## config.mk

```make
export PLATFORM = asap7
export DESIGN_NAME = mix_round_stage
export DESIGN_NICKNAME = d
export VERILOG_FILES = /design/src/rtl/mix_round_stage.sv
export SDC_FILE = /design/constraint.sdc
export NUM_CORES = 1
export LEC_CHECK = 0
export ABC_AREA = 0
export BUFFER_PORTS_ARGS = -buffer_cell BUFx4_ASAP7_75t_R
export CAP_MARGIN = 5
export CORE_AREA = 0.5 0.5 27.3 27.5
export CORNER = TC
export DETAILED_ROUTE_END_ITERATION = 12
export DIE_AREA = 0 0 27.8 28
export PLACE_DENSITY = 0.81
export SLEW_MARGIN = 30
export SYNTH_ARGS = -nofsm -noshare
export SYNTH_HDL_FRONTEND = slang
export SYNTH_SLANG_ARGS = --single-unit
```

## constraint.sdc

```tcl
# times in ps, capacitances in fF
create_clock -name CLK -period 500 [get_ports CLK]
set_input_delay 100 -clock CLK [delete_from_list [all_inputs] [get_ports CLK]]
set_output_delay 100 -clock CLK [all_outputs]
set_load 10 [all_outputs]
```

## src/rtl/mix_round_stage.sv

```systemverilog
// rtl/mix_round_stage.sv - AES round tail (ShiftRows, MixColumns, AddRoundKey) feeding a 2-entry output FIFO
module mix_round_stage (
    input  logic         CLK,
    input  logic         RST_N,
    input  logic [127:0] in_state,
    input  logic [127:0] in_rk,
    input  logic [3:0]   in_tag,
    input  logic         in_mix_bypass,
    input  logic         in_valid,
    output logic         in_ready,
    output logic [127:0] out_state,
    output logic [3:0]   out_tag,
    output logic         out_valid,
    input  logic         out_ready,
    output logic [15:0]  beat_cnt
);

    function automatic logic [7:0] xtime(input logic [7:0] b);
        return {b[6:0], 1'b0} ^ (b[7] ? 8'h1b : 8'h00);
    endfunction

    function automatic logic [31:0] mix_col(input logic [31:0] col);
        logic [7:0] a0, a1, a2, a3;
        logic [7:0] b0, b1, b2, b3;
        a0 = col[31:24];
        a1 = col[23:16];
        a2 = col[15:8];
        a3 = col[7:0];
        b0 = xtime(a0) ^ xtime(a1) ^ a1 ^ a2 ^ a3;
        b1 = a0 ^ xtime(a1) ^ xtime(a2) ^ a2 ^ a3;
        b2 = a0 ^ a1 ^ xtime(a2) ^ xtime(a3) ^ a3;
        b3 = xtime(a0) ^ a0 ^ a1 ^ a2 ^ xtime(a3);
        return {b0, b1, b2, b3};
    endfunction

    // Byte k sits at [127-8k -: 8]; row = k%4, column = k/4.
    function automatic logic [127:0] shift_rows(input logic [127:0] s);
        logic [127:0] o;
        o = '0;
        for (int c = 0; c < 4; c++) begin
            for (int r = 0; r < 4; r++) begin
                o[127 - 8 * (4 * c + r) -: 8] = s[127 - 8 * (4 * ((c + r) % 4) + r) -: 8];
            end
        end
        return o;
    endfunction

    logic [127:0] sr_state;
    logic [127:0] mc_state;
    logic [127:0] round_result;

    always_comb begin
        sr_state = shift_rows(in_state);
        mc_state = '0;
        for (int c = 0; c < 4; c++) begin
            mc_state[127 - 32 * c -: 32] = mix_col(sr_state[127 - 32 * c -: 32]);
        end
        round_result = (in_mix_bypass ? sr_state : mc_state) ^ in_rk;
    end

    logic [127:0] mem_state [2];
    logic [3:0]   mem_tag [2];
    logic         wr_ptr;
    logic         rd_ptr;
    logic [1:0]   count;
    logic         push;
    logic         pop;

    // Handshake flags come from count only, so in_ready never depends on out_ready.
    assign in_ready  = (count != 2'd2);
    assign out_valid = (count != 2'd0);
    assign out_state = mem_state[rd_ptr];
    assign out_tag   = mem_tag[rd_ptr];
    assign push      = in_valid & in_ready;
    assign pop       = out_valid & out_ready;

    always_ff @(posedge CLK) begin
        if (!RST_N) begin
            mem_state[0] <= '0;
            mem_state[1] <= '0;
            mem_tag[0]   <= '0;
            mem_tag[1]   <= '0;
            wr_ptr       <= 1'b0;
            rd_ptr       <= 1'b0;
            count        <= 2'd0;
            beat_cnt     <= 16'd0;
        end else begin
            if (push) begin
                mem_state[wr_ptr] <= round_result;
                mem_tag[wr_ptr]   <= in_tag;
                wr_ptr            <= ~wr_ptr;
            end
            if (pop) begin
                rd_ptr   <= ~rd_ptr;
                beat_cnt <= beat_cnt + 16'd1;
            end
            case ({push, pop})
                2'b10:   count <= count + 2'd1;
                2'b01:   count <= count - 2'd1;
                default: count <= count;
            endcase
        end
    end

endmodule

```

## asap7_excerpts/config.mk

```make
# Some lines of asap7/config.mk
# A value set with ?= is a default, which the design's own settings replace.
export DONT_USE_CELLS          = *x1p*_ASAP7* *xp*_ASAP7*
export DONT_USE_CELLS          += SDF* ICG*
export IO_PLACER_H             ?= M4
export IO_PLACER_V             ?= M5
export MIN_ROUTING_LAYER       ?= M2
export MIN_CLK_ROUTING_LAYER   ?= M4
export MAX_ROUTING_LAYER       ?= M7
```

## asap7_excerpts/tech.lef

```lef
# Some lines of asap7/lef/asap7_tech_1x_201209.lef
LAYER M2
  TYPE ROUTING ;
  DIRECTION HORIZONTAL ;
  WIDTH 0.018 ;
  PITCH 0.045 0.036 ;
END M2
LAYER M3
  TYPE ROUTING ;
  DIRECTION VERTICAL ;
  PITCH 0.036 ;
  WIDTH 0.018 ;
END M3
LAYER M4
  TYPE ROUTING ;
  DIRECTION HORIZONTAL ;
  PITCH 0.048 ;
  WIDTH 0.024 ;
END M4
LAYER M5
  TYPE ROUTING ;
  DIRECTION VERTICAL ;
  PITCH 0.048 ;
  WIDTH 0.024 ;
END M5
LAYER M6
  TYPE ROUTING ;
  DIRECTION HORIZONTAL ;
  PITCH 0.064 ;
  WIDTH 0.032 ;
END M6
LAYER M7
  TYPE ROUTING ;
  DIRECTION VERTICAL ;
  PITCH 0.064 ;
  WIDTH 0.032 ;
  TYPE ROUTING ;
  DIRECTION VERTICAL ;
END M7
# Some lines of asap7/lef/asap7sc7p5t_28_R_1x_220121a.lef
SITE asap7sc7p5t
  CLASS CORE ;
  SIZE 0.054 BY 0.270 ;
END asap7sc7p5t
```

## asap7_excerpts/setRC.tcl

```tcl
# Some lines of asap7/setRC.tcl
# kohm/um and fF/um, for estimates until the routed wires are extracted.
set_layer_rc -layer M2 -resistance 4.62311E-02 -capacitance 1.84542E-01
set_layer_rc -layer M3 -resistance 3.63251E-02 -capacitance 1.53955E-01
set_layer_rc -layer M4 -resistance 2.03083E-02 -capacitance 1.89434E-01
set_layer_rc -layer M5 -resistance 1.93005E-02 -capacitance 1.71593E-01
set_layer_rc -layer M6 -resistance 1.18619E-02 -capacitance 1.76146E-01
set_layer_rc -layer M7 -resistance 1.25311E-02 -capacitance 1.47030E-01
set_wire_rc -signal -resistance 3.23151E-02 -capacitance 1.73323E-01
set_wire_rc -clock -resistance 5.13971E-02 -capacitance 1.44549E-01
```

## asap7_excerpts/cells.lib

```liberty
/* Parts of the Liberty data used for synthesis and timing (excerpt, values as in the source). It
   holds, for a selection of cell families, the type with the most total area after synthesis (run
   1). It also covers part of the worst setup path after synthesis (run 1). Delay tables are given
   for some arcs of that path, cut to the rows and columns near its slews and loads. Of an arc's
   conditions, only those that set its delay on the path are kept. Units and nominal conditions, the
   same in each file, are given once. Other cells, attributes and tables are omitted. */
/* asap7/lib/NLDM/asap7sc7p5t_INVBUF_RVT_TT_nldm_220122.lib.gz */
library (asap7sc7p5t_INVBUF_RVT_TT_nldm_211120) {
  delay_model : table_lookup;
  capacitive_load_unit (1,ff);
  leakage_power_unit : "1pW";
  time_unit : "1ps";
  voltage_unit : "1V";
  input_threshold_pct_fall : 50;
  input_threshold_pct_rise : 50;
  nom_temperature : 25;
  nom_voltage : 0.7;
  output_threshold_pct_fall : 50;
  output_threshold_pct_rise : 50;
  slew_lower_threshold_pct_fall : 10;
  slew_lower_threshold_pct_rise : 10;
  slew_upper_threshold_pct_fall : 90;
  slew_upper_threshold_pct_rise : 90;
  operating_conditions (PVT_0P7V_25C) {
    process : 1;
    temperature : 25;
    voltage : 0.7;
  }
  lu_table_template (delay_template_7x7_x1) {
    variable_1 : input_net_transition;
    variable_2 : total_output_net_capacitance;
  }
  cell (BUFx6f_ASAP7_75t_R) {
    area : 0.1458;
    pin (Y) {
      direction : output;
      function : "A";
      timing () {
        related_pin : "A";
        timing_sense : positive_unate;
        timing_type : combinational;
        cell_rise (delay_template_7x7_x1) {
          index_1 ("5, 10");
          index_2 ("5.76, 11.52");
          values ( \
            "17.1104, 21.3629", \
            "18.8364, 23.095" \
          );
        }
      }
    }
    pin (A) {
      direction : input;
      capacitance : 1.20287;
    }
  }
}
/* asap7/lib/NLDM/asap7sc7p5t_SEQ_RVT_TT_nldm_220123.lib */
library (asap7sc7p5t_SEQ_RVT_TT_nldm_220123) {
  cell (DFFHQNx1_ASAP7_75t_R) {
    area : 0.2916;
    leakage_power () {
      value : 229.737;
    }
    pin (QN) {
      direction : output;
      function : "IQN";
    }
    pin (CLK) {
      direction : input;
      capacitance : 0.474736;
    }
    pin (D) {
      direction : input;
      capacitance : 0.558822;
    }
    ff (IQN,IQNN) {
      clocked_on : "CLK";
      next_state : "!D";
    }
  }
}
/* asap7/lib/NLDM/asap7sc7p5t_SIMPLE_RVT_TT_nldm_211120.lib.gz */
library (asap7sc7p5t_SIMPLE_RVT_TT_nldm_211120) {
  lu_table_template (delay_template_7x7_x1) {
    variable_1 : input_net_transition;
    variable_2 : total_output_net_capacitance;
  }
  cell (AND3x1_ASAP7_75t_R) {
    area : 0.08748;
    leakage_power () {
      value : 100.76;
    }
    pin (Y) {
      direction : output;
      function : "(A * B * C)";
      timing () {
        related_pin : "B";
        timing_sense : positive_unate;
        timing_type : combinational;
        cell_fall (delay_template_7x7_x1) {
          index_1 ("10, 20");
          index_2 ("0.72, 1.44");
          values ( \
            "16.3601, 19.0343", \
            "19.7583, 22.4385" \
          );
        }
      }
    }
    pin (A) {
      direction : input;
      capacitance : 0.589755;
    }
    pin (B) {
      direction : input;
      capacitance : 0.553015;
    }
    pin (C) {
      direction : input;
      capacitance : 0.55229;
    }
  }
  cell (OR5x2_ASAP7_75t_R) {
    area : 0.13122;
    pin (Y) {
      direction : output;
      function : "(A) + (B) + (C) + (D) + (E)";
      timing () {
        related_pin : "C";
        timing_sense : positive_unate;
        timing_type : combinational;
        cell_fall (delay_template_7x7_x1) {
          index_1 ("5, 10");
          index_2 ("1.44, 2.88");
          values ( \
            "53.2552, 58.4518", \
            "54.3996, 59.6057" \
          );
        }
      }
    }
    pin (A) {
      direction : input;
      capacitance : 0.517105;
    }
    pin (B) {
      direction : input;
      capacitance : 0.469478;
    }
    pin (C) {
      direction : input;
      capacitance : 0.467634;
    }
    pin (D) {
      direction : input;
      capacitance : 0.469152;
    }
    pin (E) {
      direction : input;
      capacitance : 0.506193;
    }
  }
  cell (XNOR2x2_ASAP7_75t_R) {
    area : 0.16038;
    leakage_power () {
      value : 236.537;
    }
    pin (Y) {
      direction : output;
      function : "(A * B) + (!A * !B)";
      timing () {
        related_pin : "A";
        timing_sense : negative_unate;
        timing_type : combinational;
        when : "!B";
        cell_fall (delay_template_7x7_x1) {
          index_1 ("10, 20, 40");
          index_2 ("1.44, 2.88");
          values ( \
            "35.4331, 39.0641", \
            "38.5392, 42.1549", \
            "43.2003, 46.8208" \
          );
        }
      }
    }
    pin (A) {
      direction : input;
      capacitance : 0.972655;
    }
    pin (B) {
      direction : input;
      capacitance : 0.940348;
    }
  }
  cell (XOR2x2_ASAP7_75t_R) {
    area : 0.16038;
    pin (Y) {
      direction : output;
      function : "(A * !B) + (!A * B)";
      timing () {
        related_pin : "B";
        timing_sense : negative_unate;
        timing_type : combinational;
        when : "A";
        cell_rise (delay_template_7x7_x1) {
          index_1 ("10, 20");
          index_2 ("1.44, 2.88, 5.76");
          values ( \
            "34.2749, 38.0655, 44.5554", \
            "37.7394, 41.5295, 48.0387" \
          );
        }
      }
    }
    pin (A) {
      direction : input;
      capacitance : 0.920837;
    }
    pin (B) {
      direction : input;
      capacitance : 0.972031;
    }
  }
}
```

Word-level counts from Yosys, hierarchy flattened
Memories as Yosys holds them, arrays and structs flattened. A register that Yosys moved wholly into a read port is not among the register bits.
Index checks and enable logic that the tools add are counted.
{"block": "word_totals", "latchBits": 0, "wordCells": 133, "mem_count": 2, "ramBits": 264, "reg_bits": 20, "romBits": 0}
{"memory": "mem_state", "words": 2, "word_bits": 128, "read_ports": 1, "rd_ports_with_merged_regs": 1, "wr": 2, "line": "61", "text": "logic [127:0] mem_state [2];"}
{"memory": "mem_tag", "words": 2, "word_bits": 4, "read_ports": 1, "rd_ports_with_merged_regs": 1, "wr": 2, "line": "62", "text": "logic [3:0] mem_tag [2];"}
{"block": "classes", "bitwise_logic": 85, "n_shift": 0, "magnitude_cmp": 0, "mux": 32, "div": 0, "n_mul": 0, "n_addsub": 3, "n_eq_ne": 3, "n_reduce_logical": 4}
{"operator": "bitwise XOR 8 bit", "n": 64}
{"operator": "2-to-1 mux 128 bit", "n": 2}
{"operator": "OR reduction 128 bit", "n": 1}
{"operator": "bitwise XOR 128 bit", "n": 1}
{"operator": "bitwise XOR 8 x 5 -> 8 bit", "n": 16}
{"operator": "2-to-1 mux 5 bit", "n": 16}
{"operator": "adder 16 x 1 -> 16 bit, second input constant", "n": 1}
{"operator": "2-to-1 mux 1 bit", "n": 12}
{"operator": "2-to-1 mux 4 bit", "n": 1}
{"operator": "one-hot mux 2 bit (2 select lines)", "n": 1}
{"operator": "nonzero test 2 bit", "n": 2}
{"operator": "OR reduction 4 bit", "n": 1}
{"operator": "adder 2 x 1 -> 2 bit, second input constant", "n": 1}
{"operator": "bitwise AND 1 bit", "n": 2}
{"operator": "equality test 2 x 1 -> 1 bit, second input constant", "n": 1}
{"operator": "equality test 2 bit, second input constant", "n": 1}
{"operator": "!= test 2 bit, second input constant", "n": 1}
{"operator": "NOT 1 bit", "n": 2}
{"operator": "subtractor 2 x 1 -> 2 bit, second input constant", "n": 1}

Longest topological paths before layout
Gate-level depths: netlist (run 1).
{"block": "logic_depth", "word_depth": 9, "ltp_mapped": 8, "ltp_nobuf": 6}

Worst setup path before layout (run 1)
No wires, ideal clock.
{"block": "synth_path", "kind": "in2reg", "startpoint": "input in_state[39]", "endpoint": "memory mem_state[1][11]", "path_buffers": 1, "setup_ps": 7.8, "path_stages": 6, "path_slack_ps": 197.0, "arrival_time_ps": 295.3, "cell_sequence": "BUFx6f XNOR2x2 XOR2x2 XNOR2x2 AND3x1 OR5x2"}
{"element": "from (decl)", "line": "5", "text": "input logic [127:0] in_state,"}
{"element": "to (decl)", "line": "61"}

Cells and area after synthesis (run 1), for the excerpt's cell types
{"lib_cell": "DFFHQNx1", "n": 285, "area_um2": 83.106}
{"lib_cell": "XNOR2x2", "n": 395, "area_um2": 63.350}
{"lib_cell": "XOR2x2", "n": 231, "area_um2": 37.048}
{"lib_cell": "AND3x1", "n": 279, "area_um2": 24.407}
{"lib_cell": "BUFx6f", "n": 16, "area_um2": 2.333}
{"lib_cell": "OR5x2", "n": 10, "area_um2": 1.312}
{"lib_cell": "types not in the excerpt (27)", "n": 1656, "area_um2": 143.074}
{"lib_cell": "total", "n": 2872, "area_um2": 354.629}

Slew, load and delay along the worst setup path after synthesis (run 1)
No wires, ideal clock.
{"block": "synth_path_start", "kind": "in2reg", "input_arrival_ps": 100.0}
{"lib_cell": "BUFx6f", "arc": "A -> Y", "edges": "rise -> rise", "input_transition_ps": 0.0, "fanout": 7, "load_cap_fF": 6.78, "arc_delay_ps": 16.1, "out_arrival_ps": 116.1}
{"lib_cell": "XNOR2x2", "arc": "A -> Y", "edges": "rise -> fall", "input_transition_ps": 14.2, "fanout": 2, "load_cap_fF": 2.48, "arc_delay_ps": 39.4, "out_arrival_ps": 155.5}
{"lib_cell": "XOR2x2", "arc": "B -> Y", "edges": "fall -> rise", "input_transition_ps": 15.5, "fanout": 2, "load_cap_fF": 1.91, "arc_delay_ps": 37.4, "out_arrival_ps": 192.9}
{"lib_cell": "XNOR2x2", "arc": "A -> Y", "edges": "rise -> fall", "input_transition_ps": 14.7, "fanout": 2, "load_cap_fF": 1.13, "arc_delay_ps": 36.1, "out_arrival_ps": 229.0}
{"lib_cell": "AND3x1", "arc": "B -> Y", "edges": "fall -> fall", "input_transition_ps": 11.0, "fanout": 1, "load_cap_fF": 0.47, "arc_delay_ps": 15.7, "out_arrival_ps": 244.8}
{"lib_cell": "OR5x2", "arc": "C -> Y", "edges": "fall -> fall", "input_transition_ps": 6.9, "fanout": 1, "load_cap_fF": 0.56, "arc_delay_ps": 50.5, "out_arrival_ps": 295.3}
{"block": "synth_path_end", "arrival_time_ps": 295.3, "required_ps": 492.2, "path_slack_ps": 197.0}

==> results of run 1 <==
placed cells by master (no fill, tap or decap), drive strengths merged:
cell	instances
XOR2	231
OR3	52
NAND2	138
AO211	4
AO221	46
AND4	184
AND3	281
DFFHQN	285
AO22	84
AO31	2
AO32	3
AND2	141
AOI21	2
OR4	4
XNOR2	431
OA21	133
NAND3	1
OR5	49
OA211	1
AO21	165
OAI21	7
INV	389
BUF	482
NOR2	48
worst register-to-register path: stages (launching register included):
cell and delay [ps]:
DFFHQNx1 66, INVx2 21, NAND2x2 14, AND3x1 26, BUFx10 31, AND2x2 137
OR5x1 46
sequential cells by signal, summed over array words and instances, names as in the netlist, named ones only:
signal,count
beat_cnt,16
count,2
mem_state,256
mem_tag,8
rd_ptr,1
wr_ptr,1
metal layers:
layer  part of all wire  vias up
M1                    -    10048
M2                 0.36    13860
M3                 0.48     1699
M4                 0.11      298
M5                0.046        2
M6                    0        0
M7                    0        -
cell type report:
type / count / area (µm²)
well taps: 248 / 7.23
inverters: 381 / 16.7
flip-flops and latches: 285 / 83.1
multi-input cells: 2007 / 238
clock buffers: 24 / 6.79
repair buffers: 458 / 48.2
fillers: 3504 / 313
clock inverters: 8 / 0.787
logic make-up (layout without fill, tap and decap cells):
kind of cell              count (synthesis)  in the layout  synth area share
AOI/OAI and AO/OA                       447            447             0.137
xor gates and xnor gates                662            662             0.301
buffers and inverters                   580            871            0.0935
DFF                                     285            285             0.234
and+or+nand+nor                         898            898             0.234
power by group through the flow:
stage          clock (mW)  combinational [mW]  sequential [mW]
6_report            0.560                1.70            0.831
4_1_cts             0.563                1.70            0.832
3_3_place_gp            0                1.69            0.855
2_1_floorplan           0                1.36            0.839
5_1_grt             0.584                1.75            0.833
3_5_place_dp            0                1.70            0.855
worst paths after layout:
path / endpoint / slack (ps) / cells past startpoint
worst max register to register: mem_state[1][107] / 152 / 6
worst min-delay path: mem_tag[0][0] / 38 / 2
worst min register to register: beat_cnt[11] / 62 / 1
worst max-delay path: out_state[9] / 16 / 4
metrics by stage:
stage               cell area [µm²]   util
detailed placement              393  0.550
global placement                393  0.550
CTS                             400  0.560
finish                          401  0.562
global route                    401  0.562
floorplan                       355      -
synthesized netlist by cell type (all sizes together):
master  instances
NOR2           48
AO22           84
AND3          281
XNOR2         431
NAND3           1
BUF           199
OA211           1
AO21          165
INV           381
XOR2          231
OR4             4
OA21          133
AO32            3
AO221          46
DFFHQN        285
AND2          141
OR5            49
NAND2         138
OR3            52
AOI21           2
AND4          184
AO31            2
OAI21           7
AO211           4
==> impl_metrics.csv, run 1 <==
group,metric,value,unit
global_routing,grt.m2_usage,0.290,
timing,tightest_slew,253,ps
job,drv.max_cap_violation_count,0,
synth,synthesis.area,355,µm²
power_and_ir_drop,final_total_pwr,3.10,mW
worst_setup_path,crit_chain,"BUFx3 > NAND2x1 > OA21x2 > BUFx4",
floorplanning,core_area,714,µm²
synth,mappedNetlistNets,3137,
timing,period_share,0.968,
routing,routed_via_density,7.60,
synth,yosys-top-cells-area,"DFFHQNx1 23%, XNOR2x2 18%, XOR2x2 10%, AND3x1 6.9%, AND4x1 5.3%",
routing,detailedRoute.firstPassIterationCount,5,
floorplanning,die_area,778,µm²
hold_path,worstHoldStart,"in_tag[0]",
global_routing,groute.usage.overall,0.124,
power_and_ir_drop,worst_ir_drop_vdd,5890,µV
power_and_ir_drop,internal_pwr_total,1.89,mW
worst_setup_path,r2r_start,"count[1]",
routing,wl_m4,929,µm
final_layout,flow.area_growth_from_synthesis,13.2,%
final_layout,nNetsFinal,3416,
worst_setup_path,timing.critical_path.slowest_stage_cell,"DFFHQNx3",
synth,ys_seq_area_frac,0.234,
cts,total_cts_buffers,18,
synth,synth_area_leader_cell,"DFFHQNx1",
floorplanning,die_width,27.8,µm
cts,clkLatencyLatePin,88,ps
floorplanning,row_count,99,
cts,cts_hold_buffers,0,
floorplanning,die_height,28,µm
cts,ctsResizeCount,0,
cts,root_buffer,"BUFx8",
cts,cts_max_level,1,
timing,period_minus_slack,484,ps
cts,cts_tree,"done",
power_and_ir_drop,seq_power_share,0.269,
final_layout,layout-drive-gt1-share,0.447,
timing,drv_slew,0,
cts,cts.clk_slew.worst_paths,17,ps
hold_path,worst_hold_path_type,"primary input to flop",
place,placed_cells_incl_taps,3377,
final_layout,antenna_cells_inserted,0,
worst_setup_path,critical_path.max_stage_delay,128,ps
synth,synth_top_area_frac,0.234,
cts,cts_buffer_depth,3,
routing,wirelength_m2,3010,µm
worst_setup_path,path_class,"flop to output pin",
synth,avgSynthCellArea,0.123,µm²
power_and_ir_drop,power_frac_clock,0.181,
place,place.port_buffers,414,
routing,drtIter0Drc,513,
final_layout,fin_cells,3411,
routing,finalWirelength,8300,µm
floorplanning,initial_util,0.496,
place,detailedPlacementHpwl,6140,µm
power_and_ir_drop,leakage_power_summed_over_all_cells,364,nW
synth,yosys_register_bits,285,
worst_setup_path,endpoint_kind,"output pin",
global_routing,first_global_vias,23734,
worst_setup_path,worst-endpoint-arrival,384,ps
global_routing,globalRouteOverflowTotal,0,
routing,detail_route.wl_per_cell,2.43,µm
routing,drc_errors,0,
global_routing,grt.m3_usage,0.250,
global_routing,gr-usage-m4,0.0284,
routing,vias,25907,
timing,finalHoldViolations,0,
place,dpl_worst_slack,107,ps
power_and_ir_drop,power_density_over_the_cells,7710,nW/µm²
timing,unrepaired_setup_endpoints_after_global_routing,"false",
routing,detail-route-antenna-nets,0,
timing,worst_hold_slack,38.0,ps
power_and_ir_drop,sw_frac_of_total,0.389,
cts,cts_num_sinks,285,
floorplanning,io_pins,415,
synth,netlist_cell_types,33,
timing,finalWorstSetupSlack,15.9,ps
timing,clock-skew-final,6.15,ps
timing,slew_headroom,0.210,
synth,ys.warnings.count,1,
status,status,"complete, no violations",
worst_setup_path,worst_path_dominant_cell_family,"flip-flops",
timing,setup_total_negative_slack,0,ps
power_and_ir_drop,power.switching,1.20,mW
worst_setup_path,sum_of_buffers_and_inverters_on_the_critical_path,2,
global_routing,grt_start_max_net_pins,155,
worst_setup_path,path_max_fanout,34,
cts,postCtsSetupBuffers,0,
place,gp_congestion,0.613,
power_and_ir_drop,power.combinational.fraction,0.551,
timing,final-setup-viol-count,0,
timing,clock.fmax,2070,MHz
worst_setup_path,worstSetupStartpointType,"flop",
global_routing,layer_carrying_the_most_global_route_usage,"M2",
global_routing,first_pass_grt_wire_length,12500,µm
synth,synthCells,2872,
worst_setup_path,timing.critical_path.required,400,ps
routing,detailroute.wirelength.m3,3980,µm
(Power assumes the default switching activity.)
==> run 2, diff against run 1 <==
==> constraint.sdc (replaced) <==
# times in ps, capacitances in fF
create_clock -name CLK -period 500 [get_ports CLK]
set_input_delay 25 -clock CLK [delete_from_list [all_inputs] [get_ports CLK]]
set_output_delay 25 -clock CLK [all_outputs]
set_load 10 [all_outputs]
==> impl_metrics.csv, run 2 (synthesized netlist as in run 1, its figures left out) <==
group,metric,value,unit
status,status,"complete, no violations",
timing,finalHoldViolations,0,
global_routing,grt_start_max_net_pins,154,
power_and_ir_drop,power.combinational.fraction,0.553,
global_routing,first_pass_grt_wire_length,12200,µm
power_and_ir_drop,seq_power_share,0.267,
power_and_ir_drop,power.switching,1.20,mW
timing,final-setup-viol-count,0,
worst_setup_path,path_max_fanout,56,
power_and_ir_drop,power_density_over_the_cells,7640,nW/µm²
final_layout,layout_common_cells,"413 x BUFx4, 395 x XNOR2x2, 379 x INVx1",
cts,cts_max_level,1,
worst_setup_path,path_class,"flop to output pin",
floorplanning,row_count,99,
place,dpl_worst_slack,164,ps
routing,drtIter0Drc,541,
routing,wl_m4,872,µm
final_layout,fin_cells,3473,
timing,unrepaired_setup_endpoints_after_global_routing,"false",
routing,detail_route.wl_per_cell,2.32,µm
place,place.port_buffers,414,
power_and_ir_drop,leakage_power_summed_over_all_cells,369,nW
global_routing,first_global_vias,23379,
floorplanning,core_area,714,µm²
floorplanning,io_pins,415,
power_and_ir_drop,power_frac_clock,0.180,
cts,cts.clk_slew.worst_paths,22,ps
timing,period_share,0.852,
cts,ctsResizeCount,0,
final_layout,regMostFlops,"mem_state",
power_and_ir_drop,internal_pwr_total,1.90,mW
floorplanning,die_width,27.8,µm
hold_path,worst_hold_path_type,"primary input to flop",
routing,vias,25984,
routing,detailedRoute.firstPassIterationCount,4,
routing,detail-route-antenna-nets,0,
final_layout,largest_reg_flops,256,
final_layout,largest_registers,"mem_state: 256 flops, beat_cnt: 16 flops, mem_tag: 8 flops",
final_layout,layout_commonest_cell,"BUFx4",
timing,tightest_slew,193,ps
place,detailedPlacementHpwl,5910,µm
cts,clkLatencyLatePin,89,ps
cts,cts_num_sinks,285,
final_layout,antenna_cells_inserted,0,
timing,drv_slew,0,
final_layout,layout-drive-gt1-share,0.457,
routing,detailroute.wirelength.m3,3920,µm
worst_setup_path,worst-endpoint-arrival,401,ps
worst_setup_path,endpoint_kind,"output pin",
final_layout,flow.area_growth_from_synthesis,14.6,%
timing,period_minus_slack,426,ps
cts,cts_tree,"done",
global_routing,globalRouteOverflowTotal,0,
job,drv.max_cap_violation_count,0,
timing,clock.fmax,2350,MHz
final_layout,nNetsFinal,3481,
worst_setup_path,worstSetupStartpointType,"flop",
cts,cts_buffer_depth,3,
floorplanning,die_height,28,µm
routing,drc_errors,0,
cts,total_cts_buffers,18,
timing,worst_hold_slack,4.98,ps
floorplanning,initial_util,0.496,
power_and_ir_drop,worst_ir_drop_vdd,4800,µV
place,gp_congestion,0.596,
global_routing,groute.usage.overall,0.120,
power_and_ir_drop,sw_frac_of_total,0.387,
place,placed_cells_incl_taps,3367,
worst_setup_path,rrSetupSlack,141,ps
timing,clock-skew-final,8.29,ps
timing,setup_total_negative_slack,0,ps
routing,finalWirelength,8070,µm
routing,routed_via_density,7.48,
timing,finalWorstSetupSlack,74.2,ps
routing,wirelength_m2,3010,µm
timing,slew_headroom,0.398,
floorplanning,die_area,778,µm²
cts,root_buffer,"BUFx8",
cts,postCtsSetupBuffers,0,
worst_setup_path,timing.critical_path.required,475,ps
-- run 2: power groups by stage --
stage          combinational (mW)  sequential [mW]  clock [mW]
6_report                     1.72            0.829       0.560
4_1_cts                      1.72            0.830       0.565
2_1_floorplan                1.36            0.839           0
3_5_place_dp                 1.70            0.853           0
3_3_place_gp                 1.69            0.853           0
5_1_grt                      1.77            0.832       0.583
-- run 2: cell type report --
| cell class | instances | area [µm²] |
|---|---|---|
| fillers | 3492 | 308 |
| repair buffers | 523 | 52.9 |
| clock buffers | 25 | 6.98 |
| well taps | 248 | 7.23 |
| inverters | 381 | 16.7 |
| flip-flops and latches | 285 | 83.1 |
| clock inverters | 4 | 0.933 |
| multi-input cells | 2007 | 238 |
-- run 2: final timing paths --
check | to | cells after the start | from
worst min register to register | beat_cnt[11] | 1 | beat_cnt[11]
worst min-delay path | mem_state[0][19] | 4 | in_rk[19]
worst max-delay path | out_state[44] | 4 | flop
worst max register to register | mem_state[1][105] | 7 | count[1]
-- run 2: through the flow --
step	power, mW	cell area [µm²]	util
after floorplan	2.20	355	-
after global placement	2.55	392	0.549
after detailed placement	2.55	392	0.549
after CTS	3.11	405	0.567
after global routing	3.18	406	0.569
final	3.11	406	0.569
-- run 2: timing repair --
item,CTS,global route
hold endpoints to repair,79,0
setup endpoints to repair,0,0
hold buffers,75,0
-- run 2: critical path: stages, from the launching register on --
cell and delay (ps):
DFFHQNx3 130, BUFx6f 60, NAND2x1 27, OA21x2 26, BUFx4 35
-- run 2: per-layer routing --
layer / up-vias / share of wire / track usage
M7: - / 0 / 0
M6: 0 / 0 / 0
M5: 0 / 0.033 / 0.0249
M4: 272 / 0.11 / 0.0238
M3: 1633 / 0.49 / 0.244
M2: 13912 / 0.37 / 0.287
M1: 10167 / - / -
==> run 3, diff against run 2 <==
Settings changed: CTS_CLUSTER_DIAMETER from default to 25, MAX_ROUTING_LAYER from default to M5.
Clock period 500 ps to 462 ps, I/O delays scaled along.
==> impl_metrics.csv, run 3 (synthesized netlist as in run 1, its figures left out) <==
group,metric,value,unit
job,drv.max_cap_violation_count,0,
final_layout,finalInstanceArea,408,µm²
final_layout,antenna_cells_inserted,0,
worst_setup_path,endpoint_kind,"output pin",
final_layout,layout_common_cells,"413 x BUFx4, 395 x XNOR2x2, 379 x INVx1",
cts,cts_max_level,1,
final_layout,final.fill_count,3456,
cts,cts_buffer_depth,3,
floorplanning,die_area,778,µm²
cts,postCtsSetupBuffers,0,
cts,total_cts_buffers,18,
power_and_ir_drop,leakage_power_summed_over_all_cells,370,nW
status,status,"complete, no violations",
power_and_ir_drop,worst_ir_drop_vdd,5010,µV
final_layout,layout-drive-gt1-share,0.461,
place,dpl_worst_slack,122,ps
worst_setup_path,path_max_fanout,54,
timing,period_minus_slack,420,ps
cts,cts_tree,"done",
final_layout,nNetsFinal,3501,
floorplanning,die_width,27.8,µm
final_layout,regMostFlops,"mem_state",
routing,wl_m4,916,µm
cts,ctsResizeCount,0,
timing,setup_total_negative_slack,0,ps
routing,drtIter0Drc,444,
routing,detail-route-antenna-nets,0,
global_routing,grt_start_max_net_pins,133,
place,gp_congestion,0.659,
floorplanning,core_area,714,µm²
floorplanning,row_count,99,
timing,clock-skew-final,9.99,ps
place,dpl-instance-area,392,µm²
final_layout,flow.area_growth_from_synthesis,15.0,%
power_and_ir_drop,power_density_over_the_cells,8230,nW/µm²
routing,wirelength_m2,2940,µm
timing,period_share,0.908,
timing,finalWorstSetupSlack,42.3,ps
global_routing,globalRouteOverflowTotal,0,
timing,unrepaired_setup_endpoints_after_global_routing,"false",
routing,routed_via_density,7.47,
cts,clkLatencyLatePin,90,ps
routing,vias,26119,
worst_setup_path,worst-endpoint-arrival,397,ps
routing,detailedRoute.firstPassIterationCount,4,
global_routing,first_global_vias,23948,
timing,slew_headroom,0.328,
worst_setup_path,path_class,"flop to output pin",
cts,root_buffer,"BUFx8",
worst_setup_path,worstSetupStartpointType,"flop",
final_layout,largest_registers,"mem_state: 256 flops, beat_cnt: 16 flops, mem_tag: 8 flops",
cts,cts_hold_buffers,89,
cts,cts_num_sinks,285,
floorplanning,die_height,28,µm
timing,final-setup-viol-count,0,
floorplanning,initial_util,0.496,
routing,detailroute.wirelength.m3,4020,µm
timing,finalHoldViolations,0,
timing,tightest_slew,215,ps
global_routing,groute.usage.overall,0.157,
routing,finalWirelength,8130,µm
final_layout,layout_commonest_cell,"BUFx4",
timing,clock.fmax,2380,MHz
place,place.port_buffers,414,
worst_setup_path,timing.critical_path.required,439,ps
cts,cts.clk_slew.worst_paths,21,ps
global_routing,first_pass_grt_wire_length,12400,µm
place,detailedPlacementHpwl,5980,µm
final_layout,largest_reg_flops,256,
floorplanning,io_pins,415,
timing,drv_slew,0,
routing,detail_route.wl_per_cell,2.33,µm
hold_path,worst_hold_path_type,"primary input to flop",
routing,drc_errors,0,
[run 3: worst max-delay path, cell delays in order (launching register included)]
cell	delay [ps]
DFFHQNx3	109
BUFx6f	49
NAND2x1	32
OA21x2	29
BUFx4	37
[run 3: metal layers]
metal  global-route usage  vias to the layer above  share of wire
M1                      -                    10216              -
M2                  0.283                    13915           0.36
M3                  0.254                     1707           0.49
M4                 0.0260                      281           0.11
M5                 0.0233                        0          0.031
M6                      -                        0              0
M7                      -                        -              0
[run 3: area by class of cell]
cell class / instances / area [µm²] / area share
Inverter: 381 / 16.7 / 0.0410
Multi-Input combinational cell: 2007 / 238 / 0.585
Timing Repair Buffer: 543 / 54.7 / 0.134
Sequential cell: 285 / 83.1 / 0.204
Clock buffer: 24 / 6.52 / 0.0160
Clock inverter: 8 / 1.02 / 0.00250
Tap cell: 248 / 7.23 / 0.0177
[run 3: report_power, final]
part / internal, mW / total (mW) / switching, mW
combinational: 0.890 / 1.87 / 0.982
clock: 0.307 / 0.592 / 0.285
sequential: 0.847 / 0.893 / 0.0456
[run 3: metrics by stage]
step / total power, mW / util / hold slack, ps / instances
after floorplan: 2.38 / - / 30.2 / 2872
after global placement: 2.76 / 0.549 / 55.9 / 3370
after detailed placement: 2.76 / 0.549 / 56.2 / 3370
after CTS: 3.36 / 0.568 / 0.0736 / 3491
after global routing: 3.44 / 0.571 / 0.546 / 3496
final: 3.36 / 0.571 / 3.10 / 3496
[run 3: path summary, 6_finish.rpt]
| kind | start | end | slack, ps | depth (start not counted) |
|---|---|---|---|---|
| worst max-delay path | flop | out_state[121] | 42 | 4 |
| worst min-delay path | in_rk[97] | mem_state[0][97] | 3 | 4 |
| worst max register to register | count[0] | mem_state[0][89] | 90 | 7 |
| worst min register to register | beat_cnt[11] | beat_cnt[11] | 60 | 1 |
